[src/rtl/imem_arbiter.sv]
// Shared instruction-memory arbiter: CPU fetch port in RUN, loader write port in LOAD, one FLUSH cycle back.
// Optional macro IMEM_ARB_BOUNDS_CHK_EN drops loader writes whose address lies above the memory range.
module imem_arbiter #(
  parameter int unsigned ADDR_W = 10,
  parameter int unsigned CNT_W  = 16
) (
  input  logic              clk,
  input  logic              rst,
  input  logic              f_req,
  input  logic [31:0]       f_addr,
  output logic [31:0]       f_rdata,
  output logic              f_valid,
  output logic              stall,
  input  logic              ld_start,
  input  logic              ld_valid,
  output logic              ld_ready,
  input  logic [31:0]       ld_addr,
  input  logic [31:0]       ld_data,
  input  logic              ld_done,
  output logic              ld_err,
  output logic [CNT_W-1:0]  ld_count,
  output logic              mem_en,
  output logic              mem_we,
  output logic [ADDR_W-1:0] mem_addr,
  output logic [31:0]       mem_wdata,
  input  logic [31:0]       mem_rdata
);

  typedef enum logic [1:0] {RUN, LOAD, FLUSH} state_e;

  state_e             state_q, state_d;
  logic               f_valid_q, f_valid_d;
  logic               ld_err_q, ld_err_d;
  logic [CNT_W-1:0]   ld_count_q, ld_count_d;
  logic               ld_legal;
  logic               unused_bits;

`ifdef IMEM_ARB_BOUNDS_CHK_EN
  assign ld_legal = (ld_addr[1:0] == 2'b00) && (ld_addr[31:ADDR_W+2] == '0);
`else
  assign ld_legal = (ld_addr[1:0] == 2'b00);
`endif

  // Byte-offset bits of the fetch address and loader upper bits may go unused.
  assign unused_bits = ^{f_addr[31:ADDR_W+2], f_addr[1:0], ld_addr[31:ADDR_W+2]};

  always_ff @(posedge clk or posedge rst) begin
    if (rst) begin
      state_q    <= RUN;
      f_valid_q  <= 1'b0;
      ld_err_q   <= 1'b0;
      ld_count_q <= '0;
    end else begin
      state_q    <= state_d;
      f_valid_q  <= f_valid_d;
      ld_err_q   <= ld_err_d;
      ld_count_q <= ld_count_d;
    end
  end

  always_comb begin
    state_d    = state_q;
    f_valid_d  = 1'b0;
    ld_err_d   = ld_err_q;
    ld_count_d = ld_count_q;
    mem_en     = 1'b0;
    mem_we     = 1'b0;
    mem_addr   = '0;
    mem_wdata  = '0;
    stall      = 1'b0;
    ld_ready   = 1'b0;
    case (state_q)
      RUN: begin
        mem_en    = f_req;
        mem_addr  = f_addr[ADDR_W+1:2];
        f_valid_d = f_req;
        if (ld_start) begin
          state_d    = LOAD;
          ld_err_d   = 1'b0;
          ld_count_d = '0;
        end
      end
      LOAD: begin
        stall    = 1'b1;
        ld_ready = 1'b1;
        if (ld_valid) begin
          if (ld_legal) begin
            mem_en    = 1'b1;
            mem_we    = 1'b1;
            mem_addr  = ld_addr[ADDR_W+1:2];
            mem_wdata = ld_data;
            if (ld_count_q != '1) ld_count_d = ld_count_q + CNT_W'(1);
          end else begin
            ld_err_d = 1'b1;
          end
        end
        if (ld_done) state_d = FLUSH;
      end
      FLUSH: begin
        stall   = 1'b1;
        state_d = RUN;
      end
      default: state_d = RUN;
    endcase
    // Memory-side and handshake outputs are forced idle while reset is held.
    if (rst) begin
      mem_en    = 1'b0;
      mem_we    = 1'b0;
      mem_addr  = '0;
      mem_wdata = '0;
      stall     = 1'b0;
      ld_ready  = 1'b0;
    end
  end

  assign f_valid  = f_valid_q;
  assign f_rdata  = f_valid_q ? mem_rdata : '0;
  assign ld_err   = ld_err_q;
  assign ld_count = ld_count_q;

endmodule

[config.mk]
export PLATFORM = ihp-sg13g2
export DESIGN_NAME = imem_arbiter
export DESIGN_NICKNAME = d
export VERILOG_FILES = /design/src/rtl/imem_arbiter.sv
export SDC_FILE = /design/constraint.sdc
export NUM_CORES = 1
export LEC_CHECK = 0
export ABC_AREA = 1
export BUFFER_PORTS_ARGS = -buffer_cell sg13g2_buf_2
export CAP_MARGIN = 20
export CELL_PAD_IN_SITES_DETAIL_PLACEMENT = 0
export CELL_PAD_IN_SITES_GLOBAL_PLACEMENT = 1
export CORE_UTILIZATION = 24
export DETAILED_ROUTE_END_ITERATION = 10
export GPL_ROUTABILITY_DRIVEN = 1
export GPL_TIMING_DRIVEN = 0
export PLACE_DENSITY_LB_ADDON = 0.1
export SKIP_LAST_GASP = 1
export SYNTH_ARGS = -nofsm -noshare
export SYNTH_HDL_FRONTEND = slang
export SYNTH_SLANG_ARGS = --single-unit
[constraint.sdc]
create_clock -name clk -period 3.6 [get_ports clk]
set_input_delay 1.08 -clock clk [delete_from_list [all_inputs] [get_ports clk]]
set_output_delay 1.08 -clock clk [all_outputs]
set_load 0.01 [all_outputs]
==> impl_metrics.py, run 1 <==
metrics = {
    "worst_setup_path": {
        "r2r_end": "ld_count[10]",
        "critPathLaunchType": "input pin",
        "critPathKind": "in2out",
        "cp.required_ns": 2.52,
        "cp_data_arrival_time_ns": 2.22,
        "reg2reg_depth": 12,
        "worstPathMaxFanout": 8,
        "timing.rr.start": "ld_count[0]",
        "crit_path_end_kind": "output port",
        "r2r_slack_ns": 1.46,
    },
    "routing": {
        "antenna_left": 0,
        "via_per_inst": 4.71,
        "wl_metal2_um": 6650,
        "route.metal3.wl_um": 5130,
        "wirelength_um": 12000,
        "first_iter_violations": 101,
        "vias": 2314,
        "routedWlPerCell_um": 24.4,
        "metal4WireLength_um": 218,
        "drt_first_pass_iters": 5,
        "drc": 0,
    },
    "timing": {
        "finalCriticalPeriod_ns": 3.30,
        "setup_violations": 0,
        "rsz0062_at_grt": "false",
        "fin_skew_ns": 0.00274,
        "drv_fanout": 0,
        "worst_slack_ns": 0.299,
        "hold_viol_final": 0,
        "fmax_mhz": 303,
        "worst_slew_pin_slew_ns": 0.275,
        "fin_hold_ws_ns": 0.295,
        "fin_tns_setup_ns": 0,
        "slew_headroom_pct": 89.0,
        "finalMaxSlewViolations": 0,
        "post-route-period-util_pct": 91.7,
    },
    "place": {
        "post_dp_cell_area_um2": 4910,
        "gp_congestion": 0.476,
        "dpl.cell_count": 486,
        "portBuffers": 187,
        "place_ws_ns": 0.282,
        "dp_hpwl_um": 10600,
    },
    "clock_tree": {
        "clk_pin_slew_ns": 0.04,
        "cts_root_buffer": "buf_4",
        "clock_path_buffers": 2,
        "post_cts_resized": 0,
        "cts_buffers": 5,
        "cts_setup_buffers": 0,
        "cts_hold_buffers": 0,
        "htreeDepth": 2,
        "clock-sinks": 20,
        "cts_tree": "done",
        "clk_latency_ns": 0.19,
    },
    "synth": {
        "synth_common_cells": "nand2_1 (66), inv_1 (60), nor2b_1 (36), nand3_1 (22), dfrbpq_1 (20)",
        "synth_top_cell_by_area": "dfrbpq_1",
        "yosysTopAreaCellShare_pct": 31.7,
        "syn_nets": 416,
        "ys.flop_type": "dfrbpq_1",
        "syn_inst": 282,
        "ys_top_cells_by_area": "dfrbpq_1 (32%), nand2_1 (16%), inv_1 (11%)",
        "yosysWarnings": 1,
        "syn_area_um2": 3090,
        "ys_ff_latch": 20,
        "avgSynthCellArea_um2": 11.0,
        "ys_seq_area_share_pct": 31.7,
        "yosysUniqueCellTypes": 18,
        "yosysMostFrequentCell": "nand2_1",
    },
    "floorplan": {
        "die_y_um": 148,
        "chipWidth_um": 148,
        "die_area_um2": 22000,
        "rows": 29,
        "initial_core_util_pct": 25.0,
        "pin_count": 230,
        "n_tap_cell": 0,
        "fp.coreArea_um2": 12400,
    },
    "final_layout": {
        "synthToLayoutAreaGrowth_pct": 61.3,
        "insertedDiodeCount": 0,
        "nets": 627,
        "final_cells": 491,
        "drive_gt1_share_pct": 40.3,
        "utilization_pct": 40.3,
        "fillers": 854,
        "stdcell_area_um2": 4980,
    },
    "pwr": {
        "p_leak_nw": 481,
        "powerDensity_nw_per_um2": 137,
        "power_uw": 682,
        "max-vdd-ir-drop_mv": 2.47,
    },
    "worst_hold_path": {
        "min_from": "ld_err",
        "hold_depth": 2,
        "hp-class": "reg2reg",
        "min_to": "ld_err",
    },
    "global_routing": {
        "grt_pass1_vias": 2357,
        "antenna_found_initial": 0,
        "grt_start_max_net_pins": 9,
        "grt_overflow_total": 0,
        "grt_util_all_layers_pct": 6.86,
        "grt_pass1_wl_um": 16800,
    },
    "flow_run": {
        "max_cap_viol_count": 0,
    },
    "outcome": {
        "outcome": "completed",
    },
}
## registers in the layout, indices dropped and copies added (netlist names)
signal	flops
f_valid	1
ld_count	16
ld_err	1
state_q	2
## cell usage in the layout (no fill, tap or decap), types with 3 or more instances in the layout
cell type | Yosys | final
buf_2 | 0 | 187
nor2_1 | 11 | 11
o21ai_1 | 13 | 13
buf_1 | 13 | 30
dfrbpq_1 | 20 | 20
nor3_2 | 3 | 3
nor2b_1 | 36 | 36
nor3_1 | 4 | 4
a21oi_1 | 6 | 6
nand4_1 | 14 | 14
nand2_1 | 66 | 66
inv_1 | 60 | 60
buf_4 | 0 | 5
nand3_1 | 22 | 22
xnor2_1 | 6 | 6
## power by group
part / internal (mW) / switching [mW]
clock network: 0.0511 / 0.0497
logic: 0.109 / 0.133
registers: 0.328 / 0.0105
## routing by layer
layer | share of wire [%] | global-route usage (%)
Metal2 | 55 | 17.5
Metal4 | 1.8 | 0
Metal5 | 0 | 0
Metal3 | 43 | 10.7
## cell families after synthesis
logic type             synth area share (%)
flip-flops                             31.7
buffers and inverters                  14.4
AO/OA/AOI/OAI                          5.99
AND/OR/NAND/NOR                        44.1
XOR/XNOR                               3.76
## worst max-delay path, stage by stage
cell,delay (ns)
buf_2,0.07
inv_1,0.03
buf_1,0.20
buf_1,0.27
nand2_1,0.16
buf_1,0.18
o21ai_1,0.12
buf_2,0.12
## layout make-up
class                      instances  area (um2)  share of cell area, %
buffer                            14         118                   2.37
clock buffer                       5        72.6                   1.46
inverter                          60         327                   6.56
multi-input combinational        188        1660                   33.4
sequential                        20         980                   19.7
timing repair buffer             204        1820                   36.5
## worst max-delay path by stage
stage | startpoint | end | slack, ns | cells past startpoint
4_1_cts | rst | mem_addr[1] | 0.27 | 8
6_report | rst | mem_addr[1] | 0.30 | 8
3_5_place_dp | rst | mem_addr[1] | 0.28 | 8
2_1_floorplan | rst | mem_addr[0] | 0.62 | 3
3_3_place_gp | rst | mem_addr[8] | 0.12 | 5
5_1_grt | rst | mem_addr[1] | 0.10 | 8
Note: power is estimated with default switching activity, not from simulation.
==> run 2: changes to the inputs <==
Settings changed: ABC_AREA 1 to not set, CORE_UTILIZATION 24 to 26.
==> run 2 against run 1 <==
Against the previous run: register-to-register slack better by 0.60 ns; critical endpoint is now mem_wdata[9]; largest cell class unchanged; maximum frequency is 4.1% lower; largest power group unchanged; synthesized cell count down 16%; flip-flop and latch count unchanged; worst setup slack worse by 0.14 ns; non-clock buffer count up 5; utilization rose by 3.6 points.
==> impl_metrics.py, run 2 <==
metrics = {
    "clock_tree": {
        "clock_path_buffers": 2,
        "post_cts_resized": 0,
        "clk_latency_ns": 0.19,
        "cts_root_buffer": "buf_4",
        "cts_buffers": 5,
        "htreeDepth": 2,
        "clock-sinks": 20,
        "cts_tree": "done",
        "clk_pin_slew_ns": 0.04,
    },
    "final_layout": {
        "fillers": 762,
        "stdcell_area_um2": 5100,
        "final_common_cell": "buf_2",
        "nets": 584,
        "final_cells": 448,
        "layout_common_cells": "buf_2 (190), and2_1 (75), buf_1 (25)",
        "synthToLayoutAreaGrowth_pct": 60.9,
        "largest_register_ffs": 16,
        "insertedDiodeCount": 0,
        "utilization_pct": 43.9,
        "drive_gt1_share_pct": 46.0,
    },
    "global_routing": {
        "grt_start_max_net_pins": 9,
        "grt_pass1_vias": 2333,
        "grt_overflow_total": 0,
        "grt_util_all_layers_pct": 7.29,
        "antenna_found_initial": 0,
        "grt_pass1_wl_um": 17300,
    },
    "timing": {
        "fmax_mhz": 291,
        "hold_viol_final": 0,
        "finalCriticalPeriod_ns": 3.44,
        "slew_headroom_pct": 83.1,
        "finalMaxSlewViolations": 0,
        "worst_slack_ns": 0.159,
        "post-route-period-util_pct": 95.6,
        "fin_hold_ws_ns": 0.288,
        "fin_skew_ns": 0.00255,
        "rsz0062_at_grt": "false",
        "fin_tns_setup_ns": 0,
        "setup_violations": 0,
        "drv_fanout": 0,
        "worst_slew_pin_slew_ns": 0.424,
    },
    "pwr": {
        "max-vdd-ir-drop_mv": 1.37,
        "p_leak_nw": 436,
        "powerDensity_nw_per_um2": 125,
        "power_uw": 636,
    },
    "synth": {
        "synth_top_cell_by_area": "dfrbpq_1",
        "synth_common_cells": "and2_1 (75), dfrbpq_1 (20), a21o_1 (19), inv_1 (16), nor3_1 (13)",
        "syn_inst": 236,
        "syn_area_um2": 3170,
        "yosysWarnings": 1,
        "ys_seq_area_share_pct": 30.9,
        "syn_nets": 370,
        "yosysMostFrequentCell": "and2_1",
        "ys.flop_type": "dfrbpq_1",
        "ys_top_cells_by_area": "dfrbpq_1 (31%), and2_1 (21%), a21o_1 (7.6%)",
        "yosysUniqueCellTypes": 28,
        "avgSynthCellArea_um2": 13.4,
        "yosysTopAreaCellShare_pct": 30.9,
        "ys_ff_latch": 20,
    },
    "routing": {
        "drc": 0,
        "via_per_inst": 5.09,
        "wirelength_um": 11800,
        "routedWlPerCell_um": 26.4,
        "vias": 2281,
        "drt_first_pass_iters": 4,
        "antenna_left": 0,
        "first_iter_violations": 82,
    },
    "worst_setup_path": {
        "critPathLaunchType": "input pin",
        "cp.required_ns": 2.52,
        "critPathKind": "in2out",
        "startpoint": "ld_addr[0]",
        "crit_path_end_kind": "output port",
        "worstPathMaxFanout": 8,
        "timing.rr.start": "ld_count[4]",
        "cp_data_arrival_time_ns": 2.36,
    },
    "floorplan": {
        "chipWidth_um": 145,
        "n_tap_cell": 0,
        "initial_core_util_pct": 27.3,
        "pin_count": 230,
        "rows": 28,
        "die_area_um2": 21200,
        "fp.coreArea_um2": 11600,
        "die_y_um": 145,
    },
    "outcome": {
        "outcome": "completed",
    },
    "place": {
        "gp_congestion": 0.641,
        "place_ws_ns": 0.0342,
        "post_dp_cell_area_um2": 4990,
        "dp_hpwl_um": 10200,
        "dpl.cell_count": 440,
        "portBuffers": 187,
    },
    "worst_hold_path": {
        "min_from": "ld_err",
        "hp-class": "reg2reg",
    },
    "flow_run": {
        "max_cap_viol_count": 0,
    },
}
run 2: cell count changes after synthesis, moves of 18 or more:
cell | before | now
nand2_1 | 66 | 6
inv_1 | 60 | 16
a21o_1 | 1 | 19
and2_1 | 2 | 75
nor2b_1 | 36 | 0
nand3_1 | 22 | 4
run 2: logic make-up after synthesis:
kind of cell              count (synthesis)  share of synthesized area [%]
xor gates and xnor gates                  4                           1.83
buffers and inverters                    32                           9.27
muxes                                     5                           2.86
AOI/OAI and AO/OA                        39                           14.5
and+or+nand+nor                         136                           40.7
DFF                                      20                           30.9
run 2: worst max-delay path, stage by stage:
cell    delay [ns]
buf_2         0.06
or2_1         0.10
buf_2         0.08
buf_1         0.16
or2_1         0.14
buf_4         0.11
nor2_2        0.09
buf_2         0.12
buf_8         0.08
buf_1         0.13
and2_1        0.12
buf_2         0.09
run 2: final cells by class:
cell class / count / area, um2 / share of cell area (%)
flip-flops and latches: 20 / 980 / 19.2
inverters: 16 / 87.1 / 1.71
plain buffers: 16 / 207 / 4.05
repair buffers: 207 / 1860 / 36.4
clock buffers: 5 / 72.6 / 1.42
multi-input cells: 184 / 1900 / 37.2
run 2: final timing paths:
check / slack [ns] / endpoint / cells past startpoint
worst max-delay path: 0.16 / mem_wdata[9] / 12
worst min-delay path: 0.29 / ld_err / 2
worst max register to register: 2.06 / ld_count[4] / 6
worst min register to register: 0.29 / ld_err / 2
max in group asynchronous: 1.97 / ld_count[2] / 4
min in group asynchronous: 1.32 / state_q[1] / 3
run 2: per-layer routing:
| layer | global-route usage [%] | up-vias | wire length, um |
|---|---|---|---|
| Metal5 | 0 | - | 0 |
| Metal4 | 0 | 0 | 71 |
| Metal3 | 12.2 | 22 | 5780 |
| Metal2 | 17.6 | 1011 | 5990 |
| Metal1 | - | 1248 | - |
run 2: what timing repair did:
action / in CTS / in global routing
hold buffers: 0 / 0
setup endpoints to repair: 0 / 32
setup buffers: 0 / 3
run 2: power by group:
part           switching (mW)  internal (mW)  total, mW
sequential             0.0111          0.319      0.330
clock                  0.0472         0.0510     0.0985
combinational           0.101          0.106      0.207
total                   0.160          0.476      0.636
==> run 3: changes to the inputs <==
Settings changed: PLACE_DENSITY set to 0.93, PLACE_DENSITY_LB_ADDON 0.1 to not set.
==> run 3 against run 2 <==
Against the previous run: global-route usage grew 0.56 points; design area shrank 0.32%; non-clock buffer count shrank 2; count of clock-buffer cells in the layout is the same; sequential share of layout area grew 0.062 points; sequential power is essentially flat; die area is the same; critical path depth is the same; worst hold slack gained 0.0027 ns; via count grew 1.8%; maximum frequency grew 0.47%; critical path type unchanged; critical endpoint is now mem_addr[7].
==> impl_metrics.py, run 3 (synthesized netlist as in run 2, its figures left out) <==
metrics = {
    "floorplan": {
        "pin_count": 230,
        "initial_core_util_pct": 27.3,
        "n_tap_cell": 0,
        "fp.coreArea_um2": 11600,
        "die_y_um": 145,
        "rows": 28,
        "chipWidth_um": 145,
        "die_area_um2": 21200,
    },
    "worst_setup_path": {
        "crit_path_end_kind": "output port",
        "critPathMaxStageDelay_ns": 0.16,
        "slowest_stage": "buf_1",
        "path_cells": "buf_2, or2_1, buf_2, buf_1, or2_1, buf_4, nor2_2, buf_8, buf_8, buf_1, a21o_1, buf_2",
        "worstPathMaxFanout": 8,
        "critPathKind": "in2out",
        "r2r_slack_ns": 2.11,
        "path_delay_family": "buffers and inverters",
        "path_buf_inv": 8,
        "cpMostUsedCell": "buf_2",
        "cp.required_ns": 2.52,
        "cp_data_arrival_time_ns": 2.35,
        "critPathLaunchType": "input pin",
    },
    "pwr": {
        "p_leak_nw": 437,
        "power_uw": 641,
        "combPwrFrac_pct": 33.0,
        "swShare_pct": 25.7,
        "max-vdd-ir-drop_mv": 3.80,
        "seq_power_share_pct": 51.4,
        "powerDensity_nw_per_um2": 126,
        "p_sw_uw": 165,
        "pwr-share-clk_pct": 15.6,
        "internal_power_uw": 476,
    },
    "routing": {
        "metal4WireLength_um": 168,
        "vias": 2323,
        "via_per_inst": 5.21,
        "drt_first_pass_iters": 4,
        "drc": 0,
        "wl_metal2_um": 5880,
        "antenna_left": 0,
        "route.metal3.wl_um": 6660,
        "routedWlPerCell_um": 28.5,
        "first_iter_violations": 110,
        "wirelength_um": 12700,
    },
    "timing": {
        "setup_violations": 0,
        "drv_fanout": 0,
        "finalCriticalPeriod_ns": 3.43,
        "fin_tns_setup_ns": 0,
        "post-route-period-util_pct": 95.1,
        "worst_slew_pin_slew_ns": 0.373,
        "finalMaxSlewViolations": 0,
        "fin_hold_ws_ns": 0.290,
        "slew_headroom_pct": 85.1,
        "fmax_mhz": 292,
        "fin_skew_ns": 0.00355,
        "hold_viol_final": 0,
        "worst_slack_ns": 0.175,
        "rsz0062_at_grt": "false",
    },
    "global_routing": {
        "antenna_found_initial": 0,
        "grt_pass1_vias": 2286,
        "grt_overflow_total": 0,
        "grt_pass1_wl_um": 18300,
        "grt_util_all_layers_pct": 7.84,
        "grt_start_max_net_pins": 9,
    },
    "clock_tree": {
        "cts_tree": "done",
        "htreeDepth": 2,
        "clk_pin_slew_ns": 0.04,
        "cts_hold_buffers": 0,
        "cts_root_buffer": "buf_4",
        "cts_buffers": 5,
        "clock_path_buffers": 2,
        "clk_latency_ns": 0.19,
        "clock-sinks": 20,
    },
    "final_layout": {
        "insertedDiodeCount": 0,
        "drive_gt1_share_pct": 46.0,
        "final_cells": 446,
        "utilization_pct": 43.7,
        "nets": 582,
        "fillers": 764,
        "synthToLayoutAreaGrowth_pct": 60.4,
        "layout_common_cells": "buf_2 (189), and2_1 (75), buf_1 (24)",
        "final_common_cell": "buf_2",
        "largest_register_ffs": 16,
        "stdcell_area_um2": 5090,
    },
    "flow_run": {
        "max_cap_viol_count": 0,
    },
    "place": {
        "place_ws_ns": 0.0572,
        "portBuffers": 187,
        "dp_hpwl_um": 11100,
        "post_dp_cell_area_um2": 4990,
        "gp_congestion": 0.680,
        "dpl.cell_count": 440,
    },
    "outcome": {
        "outcome": "completed",
    },
    "worst_hold_path": {
        "hp-class": "reg2reg",
    },
}
==> run 3: changes by cell type in the layout (fill, tap and decap cells not counted), sizes merged <==
| cell | previous run | this run |
|---|---|---|
| buf | 228 | 226 |
==> run 3: repair_timing <==
item | CTS | global route
setup endpoints to repair | 0 | 14
resized for setup | 0 | 0
setup buffers | 0 | 1
==> run 3: worst paths after layout <==
check / start / to / depth (start not counted)
setup / recovery: ld_addr[0] / mem_addr[7] / 12
hold / removal: ld_err / ld_err / 2
setup reg to reg: state_q[1] / ld_count[1] / 8
hold reg to reg: ld_err / ld_err / 2
max in group asynchronous: rst / ld_count[11] / 4
min in group asynchronous: rst / ld_count[6] / 3
==> run 3: area by class of cell <==
| cell class | count | area [um2] | area share [%] |
|---|---|---|---|
| repair buffers | 205 | 1840 | 36.2 |
| clock buffers | 5 | 72.6 | 1.43 |
| plain buffers | 16 | 207 | 4.07 |
| flip-flops and latches | 20 | 980 | 19.3 |
| multi-input cells | 184 | 1900 | 37.3 |
| inverters | 16 | 87.1 | 1.71 |
==> run 3: power groups by stage <==
stage | sequential (mW) | combinational, mW | clock (mW)
floorplan | 0.333 | 0.0928 | 0
global placement | 0.333 | 0.200 | 0
detailed placement | 0.333 | 0.211 | 0
CTS | 0.330 | 0.212 | 0.101
global route | 0.331 | 0.230 | 0.110
finish | 0.329 | 0.211 | 0.100
==> run 3: routing by layer <==
metal	vias up	global-route usage [%]	part of all wire [%]
Metal5	-	0	0
Metal4	0	0	1.3
Metal3	42	13.8	52
Metal2	1042	18.0	46
Metal1	1239	-	-
==> run 3: worst register-to-register path, delay by kind of cell (launching register included) <==
family,cells,stage delay [ns]
DFF,1,0.24
buffers and inverters,4,0.56
and+or+nand+nor,3,0.43
muxes,1,0.15
